[config.mk]
export PLATFORM = asap7
export DESIGN_NAME = mem_stage_ctrl_flat
export DESIGN_NICKNAME = d
export VERILOG_FILES = /design/src/rtl/mem_stage_ctrl_if.sv /design/src/rtl/mem_stage_ctrl.sv /design/src/flat_wrapper.sv
export SDC_FILE = /design/constraint.sdc
export NUM_CORES = 1
export LEC_CHECK = 0
export ABC_CLOCK_PERIOD_IN_PS = 260
export BUFFER_PORTS_ARGS = -buffer_cell BUFx4_ASAP7_75t_R
export CORE_MARGIN = 1
export CORE_UTILIZATION = 49
export CORNER = TC
export DETAILED_ROUTE_END_ITERATION = 8
export GPL_ROUTABILITY_DRIVEN = 0
export PLACE_DENSITY = 0.84
export SYNTH_ARGS = -nofsm -noshare
export SYNTH_HDL_FRONTEND = slang
export SYNTH_SLANG_ARGS = --single-unit
[constraint.sdc]
# times in ps, capacitances in fF
create_clock -name clk -period 260 [get_ports clk]
set_clock_uncertainty 15 [all_clocks]
set_input_delay 26 -clock clk [delete_from_list [all_inputs] [get_ports clk]]
set_output_delay 26 -clock clk [all_outputs]
set_load 10 [all_outputs]
[src/rtl/mem_stage_ctrl_if.sv]
// Memory-side bus of the MEM pipeline stage: the controller drives the request,
// the memory returns read data and a completion strobe.
interface mem_stage_ctrl_if;
  logic        mem_req;
  logic        mem_we;
  logic [31:0] mem_addr;
  logic [31:0] mem_wdata;
  logic [31:0] mem_rdata;
  logic        mem_ready;

  modport master (
    output mem_req, mem_we, mem_addr, mem_wdata,
    input  mem_rdata, mem_ready
  );

  modport slave (
    input  mem_req, mem_we, mem_addr, mem_wdata,
    output mem_rdata, mem_ready
  );
endinterface

[src/rtl/mem_stage_ctrl.sv]
// MEM stage controller: issues one memory access per load/store and freezes the pipeline until done.
// Optional macro MEM_TIMEOUT_EN adds a 255-cycle WAIT timeout with a sticky mem_err flag.
module mem_stage_ctrl (
  input  logic             clk,
  input  logic             rst,
  input  logic             WB_EN_IN,
  input  logic             MEM_R_EN_IN,
  input  logic             MEM_W_EN_IN,
  input  logic [31:0]      ALUResIn,
  input  logic [31:0]      stValIn,
  input  logic [4:0]       destIn,
  mem_stage_ctrl_if.master mem,
  output logic             freeze,
  output logic             WB_EN,
  output logic             MEM_R_EN,
  output logic [31:0]      ALURes,
  output logic [31:0]      memReadVal,
  output logic [4:0]       dest,
  output logic             mem_err
);

  typedef enum logic [1:0] {IDLE, WAIT, DONE} state_t;

  state_t state;
  state_t state_nxt;
  logic   access;
  logic   timeout;

  assign access   = MEM_R_EN_IN | MEM_W_EN_IN;
  assign WB_EN    = WB_EN_IN;
  assign MEM_R_EN = MEM_R_EN_IN;
  assign ALURes   = ALUResIn;
  assign dest     = destIn;

`ifdef MEM_TIMEOUT_EN
  logic [7:0] wait_cnt;

  // wait_cnt holds (WAIT cycles elapsed - 1), so 254 marks the 255th WAIT cycle
  assign timeout = (state == WAIT) && !mem.mem_ready && (wait_cnt == 8'd254);

  always_ff @(posedge clk or negedge rst) begin
    if (!rst) begin
      wait_cnt <= 8'd0;
      mem_err  <= 1'b0;
    end else begin
      if (state == IDLE && access) begin
        wait_cnt <= 8'd0;
      end else if (state == WAIT) begin
        wait_cnt <= wait_cnt + 8'd1;
      end
      if (timeout) begin
        mem_err <= 1'b1;
      end
    end
  end
`else
  assign timeout = 1'b0;
  assign mem_err = 1'b0;
`endif

  always_ff @(posedge clk or negedge rst) begin
    if (!rst) begin
      state <= IDLE;
    end else begin
      state <= state_nxt;
    end
  end

  always_comb begin
    state_nxt   = state;
    freeze      = 1'b0;
    mem.mem_req = 1'b0;
    case (state)
      IDLE: begin
        if (access) begin
          freeze    = 1'b1;
          state_nxt = WAIT;
        end
      end
      WAIT: begin
        freeze      = 1'b1;
        mem.mem_req = 1'b1;
        if (mem.mem_ready || timeout) begin
          state_nxt = DONE;
        end
      end
      DONE: begin
        state_nxt = IDLE;
      end
      default: begin
        state_nxt = IDLE;
      end
    endcase
  end

  // A request is a read unless it was a pure store, so ~mem_we doubles as the read flag
  always_ff @(posedge clk or negedge rst) begin
    if (!rst) begin
      mem.mem_addr  <= 32'd0;
      mem.mem_wdata <= 32'd0;
      mem.mem_we    <= 1'b0;
      memReadVal    <= 32'd0;
    end else begin
      if (state == IDLE && access) begin
        mem.mem_addr  <= ALUResIn;
        mem.mem_wdata <= stValIn;
        mem.mem_we    <= MEM_W_EN_IN & ~MEM_R_EN_IN;
      end
      if (state == WAIT) begin
        if (mem.mem_ready) begin
          memReadVal <= mem.mem_we ? 32'd0 : mem.mem_rdata;
        end else if (timeout) begin
          memReadVal <= 32'hDEADBEEF;
        end
      end
    end
  end

endmodule

[src/flat_wrapper.sv]
// flat-port wrapper written by rule: the top's interface ports become plain ports
module mem_stage_ctrl_flat 
  (clk, rst, WB_EN_IN, MEM_R_EN_IN, MEM_W_EN_IN, ALUResIn, stValIn, destIn, freeze, WB_EN, MEM_R_EN, ALURes, memReadVal, dest, mem_err, mem_mem_req, mem_mem_we, mem_mem_addr, mem_mem_wdata, mem_mem_rdata, mem_mem_ready);
  mem_stage_ctrl_if mem_i ();
  input  logic clk;
  input  logic rst;
  input  logic WB_EN_IN;
  input  logic MEM_R_EN_IN;
  input  logic MEM_W_EN_IN;
  input  logic [31:0] ALUResIn;
  input  logic [31:0] stValIn;
  input  logic [4:0] destIn;
  output logic freeze;
  output logic WB_EN;
  output logic MEM_R_EN;
  output logic [31:0] ALURes;
  output logic [31:0] memReadVal;
  output logic [4:0] dest;
  output logic mem_err;
  output wire logic [$bits(mem_i.mem_req)-1:0] mem_mem_req;
  output wire logic [$bits(mem_i.mem_we)-1:0] mem_mem_we;
  output wire logic [$bits(mem_i.mem_addr)-1:0] mem_mem_addr;
  output wire logic [$bits(mem_i.mem_wdata)-1:0] mem_mem_wdata;
  input wire logic [$bits(mem_i.mem_rdata)-1:0] mem_mem_rdata;
  input wire logic [$bits(mem_i.mem_ready)-1:0] mem_mem_ready;
  assign mem_mem_req = mem_i.mem_req;
  assign mem_mem_we = mem_i.mem_we;
  assign mem_mem_addr = mem_i.mem_addr;
  assign mem_mem_wdata = mem_i.mem_wdata;
  assign mem_i.mem_rdata = mem_mem_rdata;
  assign mem_i.mem_ready = mem_mem_ready;
  mem_stage_ctrl u_core (.clk(clk), .rst(rst), .WB_EN_IN(WB_EN_IN), .MEM_R_EN_IN(MEM_R_EN_IN), .MEM_W_EN_IN(MEM_W_EN_IN), .ALUResIn(ALUResIn), .stValIn(stValIn), .destIn(destIn), .mem(mem_i), .freeze(freeze), .WB_EN(WB_EN), .MEM_R_EN(MEM_R_EN), .ALURes(ALURes), .memReadVal(memReadVal), .dest(dest), .mem_err(mem_err));
endmodule
Yosys cells after proc, flatten, opt, wreduce, memory -nomap -nowiden

Cells that the tools add are included.

Bits in registers: 99
Input bits: 107
Output and inout bits: 139
Logic and storage cells: 23

Equality and inequality tests: 3
Multiplexer cells: 8
Bitwise operators: 3
Reductions and logical operators: 4

Operators with widths:

| cell               | count |
|---|---|
| $mux 32            | 2 |
| $mux 2             | 2 |
| $pmux 2 s2         | 1 |
| $reduce_and 2->1   | 2 |
| $eq 2x1->1 const B | 1 |
| $logic_not 2->1    | 1 |
| $mux 1             | 2 |
| $ne 2x1->1 const B | 1 |
| $ne 2x2->1 const B | 1 |
| $pmux 1 s2         | 1 |
| $and 1x1->1        | 1 |
| $logic_and 1x1->1  | 1 |
| $not 1->1          | 1 |
| $or 1x1->1         | 1 |

Longest topological paths before layout

Gate-level depths: netlist (run 1).

Depth in word-level cells: 3
Mapped depth: 5

Worst setup path before layout (run 1)

OpenSTA, ideal clock, no wires.

Kind: register to register
Start point: register u_core.state[0]
End point: register u_core.mem.mem_addr[10] (netlist name)
Library setup time: 18.7 ps
Arrival time: 197.4 ps
Required time: 226.3 ps
Path slack: 28.9 ps
Cell stages (with the launch flop): 6
Path buffers: 2
Period minus slack after synthesis: 231.1 ps
Cell sequence: DFFASRHQNx1 OA211x2 BUFx12f BUFx12f NOR2x1 AO21x2

Word-level cells in the longest chain between the ends: 2

RTL lines:

| item                   | line                  | text |
|---|---|---|
| start, declared        | mem_stage_ctrl.sv:24  | `state_t state;` |
| start signal, assigned | mem_stage_ctrl.sv:65  | `state <= state_nxt;` |
| $logic_not 2->1        | mem_stage_ctrl.sv:104 | `if (state == IDLE && access) begin` |
| $logic_and 1x1->1      | mem_stage_ctrl.sv:104 |  |

No other way between the ends.
A chain may end at the register's enable or synchronous reset.

Worst setup path after layout (run 1)

Start point: register u_core.state[1]
End point: output mem_mem_req

Word-level cells in the longest chain between the ends: 2

RTL lines:

| item          | line                 | text |
|---|---|---|
| $eq 2x1->1    | mem_stage_ctrl.sv:73 | `case (state)` |
| $mux 1        | mem_stage_ctrl.sv:73 |  |
| end, declared | flat_wrapper.sv:20   | `output wire logic [$bits(mem_i.mem_req)-1:0] mem_mem_req;` |

No other way between the ends.

==> results of run 1 <==
## cell families (layout without fill, tap and decap cells)
| group | Yosys count | after routing |
|---|---|---|
| DFF | 99 | 99 |
| AOI/OAI and AO/OA | 99 | 99 |
| and+or+nand+nor | 102 | 102 |
| other | 2 | 100 |
| buffers and inverters | 172 | 539 |
## stage by stage
step                      std cells  total power [mW]  worst slack (ps)
after global routing           1025              3.28             -19.0
after detailed placement        835              2.87              16.3
after CTS                      1021              3.18             -11.5
after floorplan                 572              2.39              28.9
after global placement          835              2.85              24.1
final                          1025              3.20             -12.4
## metal layers
metal / track usage, % / part of all wire [%] / up-vias
M1: - / - / 2272
M2: 25.5 / 31 / 3179
M3: 24.5 / 49 / 581
M4: 5.34 / 15 / 128
M5: 4.67 / 5.2 / 2
M6: 0 / 0 / 0
M7: 0 / 0 / -
## worst paths after layout
kind / startpoint / endpoint / slack [ps]
min in group asynchronous: rst / u_core.mem.mem_addr[22] / 16
worst max register to register: u_core.state[0] / u_core.mem.mem_wdata[9] / 7
worst min-delay path: ALUResIn[5] / u_core.mem.mem_addr[5] / 5
worst max-delay path: u_core.state[1] / mem_mem_req / -12
worst min register to register: u_core.memReadVal[7] / u_core.memReadVal[7] / 54
max in group asynchronous: rst / u_core.mem.mem_wdata[4] / 130
## power breakdown
group          internal [mW]  total [mW]  switching [mW]
combinational          0.741        2.05            1.31
sequential             0.753       0.891           0.138
clock                  0.113       0.259           0.146
## registers in the layout, summed over array words and instances, names as in the netlist
name                  flops
u_core.mem.mem_wdata     32
u_core.mem.mem_we         1
u_core.mem.mem_addr      32
u_core.memReadVal        32
u_core.state              2
## cells in the mapped netlist (all sizes together)
cell	n
TIEHI	1
DFFASRHQN	99
TIELO	1
AND3	2
NOR2	64
AND5	32
INV	102
AND2	2
OA211	2
BUF	70
OR3	2
AOI21	1
AO21	96
## area by class of cell
type | instances | area share (%)
Timing Repair Buffer | 421 | 35.4
Sequential cell | 99 | 34.6
Multi-Input combinational cell | 201 | 17.9
Inverter | 102 | 4.14
Tie cell | 100 | 4.03
Tap cell | 86 | 2.31
Clock buffer | 13 | 1.42
Clock inverter | 3 | 0.215
## repair_timing
item	in CTS	in global routing
endpoints found under the setup margin	3	11
gates cloned	1	0
setup buffers	1	3
endpoints found under the hold margin	137	1
hold buffers	168	1
gates resized for setup	12	7
## critical path, cell delays in order (launching register included)
cell and delay [ps]:
DFFASRHQNx1 68, BUFx10 36, AND2x2 31, BUFx6f 23
==> out/metrics.cfg, run 1 <==
[outcome]
status = finished with violations
violations = negative setup slack

[timing]
worst_slew_pin_slew_ps = 185
rsz0062_at_grt = true
final_max_slew_viol_count = 0
hold_violations = 0
fmax_mhz = 3670
worst_slack_ps = -12.4
slew_headroom_pct = 42.2
final-setup-viol-count = 2
hold_slack_ps = 4.67
fin_crit_sh_pct = 105
fin_crit_ps = 272
finalSetupTns_ps = -22.2

[setup_path]
critPathCaptureType = primary output
path_class = reg -> out
required_ps = 219
crit_arrival_ps = 231
crit_fanout = 38
r2r_cells = 4
cp-start-kind = flip-flop

[synthesis]
synth_area_leader_cell = DFFASRHQNx1
synth.distinct_cells = 17
synth-xor-area-share_pct = 0
ys_seq_area_share_pct = 54.8
synth_fa_ha_area_share_pct = 0
synth_compound_area_share_pct = 14.0
netlist.area_leader.share_pct = 54.8
synth_warnings = 1
syn_area_per_cell_um2 = 0.144
synth-simple-area-share_pct = 14.4
syn-instance-count = 474
ys_ff_latch = 99
synth_comb_area_leader = buffers and inverters
synthesis.area_um2 = 68.5
synth_area_leaders = DFFASRHQNx1 55%, AO21x2 8.3%, NOR2x1 8.2%

[cts]
cts-root-buf = BUFx4
cts_sinks = 99
clockBufferDepth = 2
numCtsBuffers = 9
cts-htree-levels = 3
cts_tree = built
worstSkewPairLatency_ps = 65
cts.clk_slew.worst_paths_ps = 29

[power]
leakage_nw = 81.6
peakVddDrop_v = 0.0123
p_per_area_mw_per_mm2 = 29500

[final_layout]
nNetsFinal = 1041
fillers = 533
fin_area_um2 = 109
area_growth_pct = 58.5
final_cell_mix = 238 x BUFx4, 170 x BUFx2, 100 x INVx1
fin_util_pct = 79.4
layout_commonest_cell = BUFx4
antenna_cells = 0
ff_latch_area_um2 = 37.5
drive_above_1_share_pct = 53.1
multi_input_area_um2 = 19.4

[place]
place_area_um2 = 93.6
place_hpwl_mm = 1.25
numPortBuffers = 232

[drt]
firstDrtPassIters = 4
wl_per_cell_um = 1.87
avgViaCountPerCell = 6.01
remaining_drc_errors = 0
routed_wl_mm = 1.92
dr_wl_m3_um = 936
ant_nets = 0
vias = 6162
routed-wl-m4_um = 283
wl_m2_um = 595
drt_iter0_markers = 166

[min_path]
hold-path-cell-count = 4
min_path_type = in -> reg

[global_route]
grt_overflow_total = 0
grt_pass1_vias = 5964
grt_first_pass_wirelength_mm = 3.01
track_usage_pct = 12.2
grt_max_degree = 61

[die]
core_um2 = 137
start_util_pct = 50.1
dieArea_um2 = 191
die_y_um = 13.8
pin_count = 246
die_x_um = 13.8
rows = 43

[run]
cap_violations = 0

Note: power is estimated with default switching activity, not from simulation.
==> inputs of run 2 (changes only) <==
Settings changed: BUFFER_PORTS_ARGS -buffer_cell BUFx4_ASAP7_75t_R to -buffer_cell BUFx2_ASAP7_75t_R.
==> run 2 against run 1 <==
  * The flow still finishes with violations (negative setup slack)
  * Wire length grew 21%
  * Sequential power grew 1%
  * Via count rose by 15%
  * Fmax down 3.4%
  * Flip-flop and latch count did not move
  * Clock power grew 5%
  * First-iteration DRC count decreased by 18%
  * Register-to-register slack lost 8 ps
  * Core utilization is 1.9 points higher
  * Clock-buffer cell count fell by 1
  * Non-clock buffer count is 108 higher
  * Combinational power is essentially flat
  * Largest power group unchanged
==> out/metrics.cfg, run 2 (synthesis gave the netlist of run 1 again) <==
[outcome]
status = finished with violations
violations = negative setup slack

[cts]
clockBufferDepth = 2
cts.clk_slew.worst_paths_ps = 29
cts-root-buf = BUFx4
worstSkewPairLatency_ps = 66
cts-htree-levels = 3
cts_tree = built
numCtsBuffers = 9
cts_sinks = 99

[timing]
final-setup-viol-count = 3
final_max_slew_viol_count = 0
fin_crit_sh_pct = 108
hold_violations = 0
fin_crit_ps = 282
fmax_mhz = 3550
worst_slew_pin_slew_ps = 203
slew_headroom_pct = 36.5
rsz0062_at_grt = true
worst_slack_ps = -21.9

[setup_path]
path_class = reg -> out
cp-start-kind = flip-flop
critPathSlowestCell = DFFASRHQNx1
critPathCaptureType = primary output
crit_fanout = 3
required_ps = 219
path_cells = BUFx3 -> INVx3 -> OR3x1 -> AND2x2 -> BUFx6f
crit_arrival_ps = 241
slowest_delay_ps = 65

[final_layout]
reg_top3 = u_core.mem.mem_addr: 32 flops, u_core.mem.mem_wdata: 32 flops, u_core.memReadVal: 32 flops
fin_area_um2 = 111
drive_above_1_share_pct = 58.4
fillers = 459
final-instance-count-excl-fill = 1133
final_cell_mix = 494 x BUFx2, 101 x INVx1, 99 x DFFASRHQNx1, 99 x TIEHIx1, 59 x NOR2x1
layout_commonest_cell = BUFx2
multi_input_area_um2 = 19.7
ff_latch_area_um2 = 37.5
nNetsFinal = 1149
area_growth_pct = 62.3
antenna_cells = 0

[die]
rows = 43
die_y_um = 13.8
core_um2 = 137
die_x_um = 13.8
start_util_pct = 50.1
pin_count = 246
dieArea_um2 = 191

[place]
place_hpwl_mm = 1.17
dpl_worst_slack_ps = 13.3
place_area_um2 = 86.8
dpl.cell_count = 833
numPortBuffers = 232

[power]
p_per_area_mw_per_mm2 = 29000
peakVddDrop_v = 0.0130
leakage_nw = 79.4

[drt]
avgViaCountPerCell = 6.24
ant_nets = 0
routed-wl-m4_um = 377
firstDrtPassIters = 4
vias = 7075
dr_wl_m3_mm = 1.16
wl_per_cell_um = 2.04
drt_iter0_markers = 136
routed_wl_mm = 2.31
wl_m2_um = 642
remaining_drc_errors = 0

[min_path]
min_path_type = in -> reg

[global_route]
grt_pass1_vias = 6107
grt_first_pass_wirelength_mm = 3.00
grt_max_degree = 57
track_usage_pct = 12.2
grt_overflow_total = 0

[run]
cap_violations = 0

## run 2: path summary, 6_finish.rpt
check / slack (ps) / depth (start not counted) / from / end
setup / recovery: -22 / 5 / u_core.state[0] / freeze
hold / removal: 5 / 4 / ALUResIn[8] / u_core.mem.mem_addr[8]
setup reg to reg: -0.7 / 5 / u_core.state[1] / u_core.mem.mem_wdata[12]
hold reg to reg: 55 / 2 / u_core.memReadVal[7] / u_core.memReadVal[7]
max in group asynchronous: 130 / 5 / rst / u_core.memReadVal[30]
min in group asynchronous: 9 / 5 / rst / u_core.memReadVal[12]
## run 2: timing repair
item	in CTS	in global routing
endpoints found under the hold margin	138	67
gates cloned	1	4
resized for setup	12	20
endpoints found under the setup margin	3	18
hold buffers	172	93
pin swaps	0	1
setup buffers	3	11
## run 2: routing by layer
metal  up-vias  part of all wire [%]  GRT usage [%]
M1        2488                     -              -
M2        3583                    28           25.0
M3         841                    50           25.3
M4         163                    16           4.78
M5           0                   5.5           4.80
M6           0                     0              0
M7           -                     0              0
## run 2: metrics by stage
stage / total power [mW] / hold WS, ps / TNS, ps / utilization [%]
after CTS: 3.07 / -21.5 / -29.0 / 74.5
after global placement: 2.68 / 33.9 / 0 / 63.5
final: 3.22 / 5.35 / -35.5 / 81.3
after floorplan: 2.39 / -10.2 / 0 / -
after global routing: 3.29 / 0.301 / -67.6 / 81.3
after detailed placement: 2.69 / 33.4 / 0 / 63.5
## run 2: power by group
group | switching [mW] | leakage [nW] | internal, mW
registers | 0.147 | 16.6 | 0.753
logic | 1.37 | 60.4 | 0.675
clock network | 0.157 | 2.36 | 0.116
## run 2: area by class of cell
cell class	count	area share [%]
Timing Repair Buffer	529	36.6
Sequential cell	99	33.8
Multi-Input combinational cell	201	17.7
Inverter	102	4.04
Tie cell	100	3.94
Tap cell	86	2.26
Clock buffer	12	1.35
Clock inverter	4	0.328
## run 2: critical path: cells and delay by family, from the launching register on
family        cells  cell delay [ps]
flops             1               65
simple gates      2               52
buf+inv           3               56
==> inputs of run 3 (changes only) <==
Settings changed: CORE_UTILIZATION 49 to 50, CTS_BUF_LIST from default to BUFx2_ASAP7_75t_R BUFx4_ASAP7_75t_R BUFx8_ASAP7_75t_R, PLACE_DENSITY 0.84 to 0.86.
==> run 3 against run 2 <==
  * The flow still finishes with violations (negative setup slack)
  * Flip-flop and latch count did not move
  * Worst setup slack got worse by 3.4 ps
  * Clock power fell by 12%
  * Combinational power barely moved
  * Fmax fell by 1.2%
  * Highest routed layer is now M7
==> out/metrics.cfg, run 3 (synthesis gave the netlist of run 1 again) <==
[place]
place_hpwl_mm = 1.17
dpl.cell_count = 831
numPortBuffers = 232

[drt]
drt_iter0_markers = 137
routed_wl_mm = 2.10
wl_per_cell_um = 1.88
dr_wl_m3_mm = 1.10
firstDrtPassIters = 4
ant_nets = 0
avgViaCountPerCell = 6.07
routed-wl-m4_um = 271
vias = 6768
wl_m2_um = 621
remaining_drc_errors = 0

[die]
dieArea_um2 = 188
pin_count = 246
start_util_pct = 50.6
core_um2 = 135
die_x_um = 13.7
die_y_um = 13.7
rows = 43

[timing]
fin_crit_sh_pct = 110
slew_headroom_pct = 62.9
final_max_slew_viol_count = 0
rsz0062_at_grt = true
hold_violations = 0
worst_slew_pin_slew_ps = 119
fmax_mhz = 3500
finalSetupTns_ps = -48.3
hold_slack_ps = 2.79
worst_slack_ps = -25.3
final-setup-viol-count = 7
fin_crit_ps = 285

[final_layout]
fin_util_pct = 80.2
antenna_cells = 0
final-instance-count-excl-fill = 1115
area_growth_pct = 58.5
final_cell_mix = 492 x BUFx2, 101 x INVx1, 99 x DFFASRHQNx1, 99 x TIEHIx1, 62 x NOR2x1
drive_above_1_share_pct = 57.3
layout_commonest_cell = BUFx2
nNetsFinal = 1131
reg_top3 = u_core.mem.mem_addr: 32 flops, u_core.mem.mem_wdata: 32 flops, u_core.memReadVal: 32 flops

[cts]
cts-htree-levels = 3
numCtsBuffers = 9
cts_tree = built
worstSkewPairLatency_ps = 66
cts-root-buf = BUFx4
cts_sinks = 99
cts.clk_slew.worst_paths_ps = 29
clockBufferDepth = 2

[outcome]
status = finished with violations
violations = negative setup slack

[min_path]
hold-path-cell-count = 4
min_path_type = in -> reg

[setup_path]
crit_arrival_ps = 244
crit_family = flip-flops
critPathSlowestCell = DFFASRHQNx1
path_buf_inv = 3
r2r_cells = 5
cp.depth = 5
slowest_delay_ps = 63
cp-start-kind = flip-flop
crit_fanout = 4
path_class = reg -> out
critPathCaptureType = primary output
required_ps = 219
path_cells = BUFx3 -> INVx3 -> OR3x1 -> AND2x2 -> BUFx6f

[global_route]
track_usage_pct = 11.9
use_m4_pct = 4.64
grt_first_pass_wirelength_mm = 2.93
busiest_layer = M2
grt_overflow_total = 0
grt_pass1_vias = 6014
use_m2_pct = 24.9
grt_max_degree = 58
use_m3_pct = 24.3

[power]
leakage_nw = 75.8
p_per_area_mw_per_mm2 = 29400
p_total_mw = 3.19
peakVddDrop_v = 0.0141

[run]
cap_violations = 0

run 3: where the power goes:
part / leakage, nW / internal (mW) / switching, mW
Combinational: 57.4 / 0.696 / 1.36
Clock: 1.85 / 0.0862 / 0.155
Sequential: 16.6 / 0.752 / 0.141
Total: 75.8 / 1.53 / 1.66
run 3: worst paths after layout:
check,slack (ps),start,end
min reg2reg,54,u_core.memReadVal[11],u_core.memReadVal[11]
min in group asynchronous,11,rst,u_core.mem.mem_wdata[19]
max reg2reg,-3,u_core.state[1],u_core.mem.mem_wdata[6]
max,-25,u_core.state[0],freeze
min,3,ALUResIn[2],u_core.mem.mem_addr[2]
max in group asynchronous,132,rst,u_core.memReadVal[15]
run 3: through the flow:
stage	setup WS [ps]	area, um2
6_report	-25.3	109
5_1_grt	-33.8	109
2_1_floorplan	28.9	72.8
3_5_place_dp	25.3	86.6
3_3_place_gp	29.8	86.6
4_1_cts	-21.3	101
run 3: cell type report:
class | instances | area [um2]
Tie cell | 100 | 4.37
Multi-Input combinational cell | 201 | 19.5
Clock buffer | 10 | 1.09
Inverter | 102 | 4.49
Sequential cell | 99 | 37.5
Fill cell | 465 | 26.9
Timing Repair Buffer | 511 | 38.5
Clock inverter | 6 | 0.481
Tap cell | 86 | 2.51
run 3: worst min-delay path: stages:
cell and delay (ps):
BUFx2 16, BUFx2 20, BUFx2 19, AO21x1 20
run 3: repair_timing:
item                                    in CTS  in global routing
hold buffers                               172                 92
pin swaps                                    0                  1
endpoints found under the setup margin       3                 39
hold endpoints to repair                   196                 41
resized for setup                           11                 14
cloned                                       1                  0
setup buffers                                2                  2
run 3: metal layers:
layer	part of all wire, %	vias up
M7	0.24	-
M4	13	148
M3	52	711
M1	-	2452
M2	30	3449
M5	4.8	4
M6	0	4
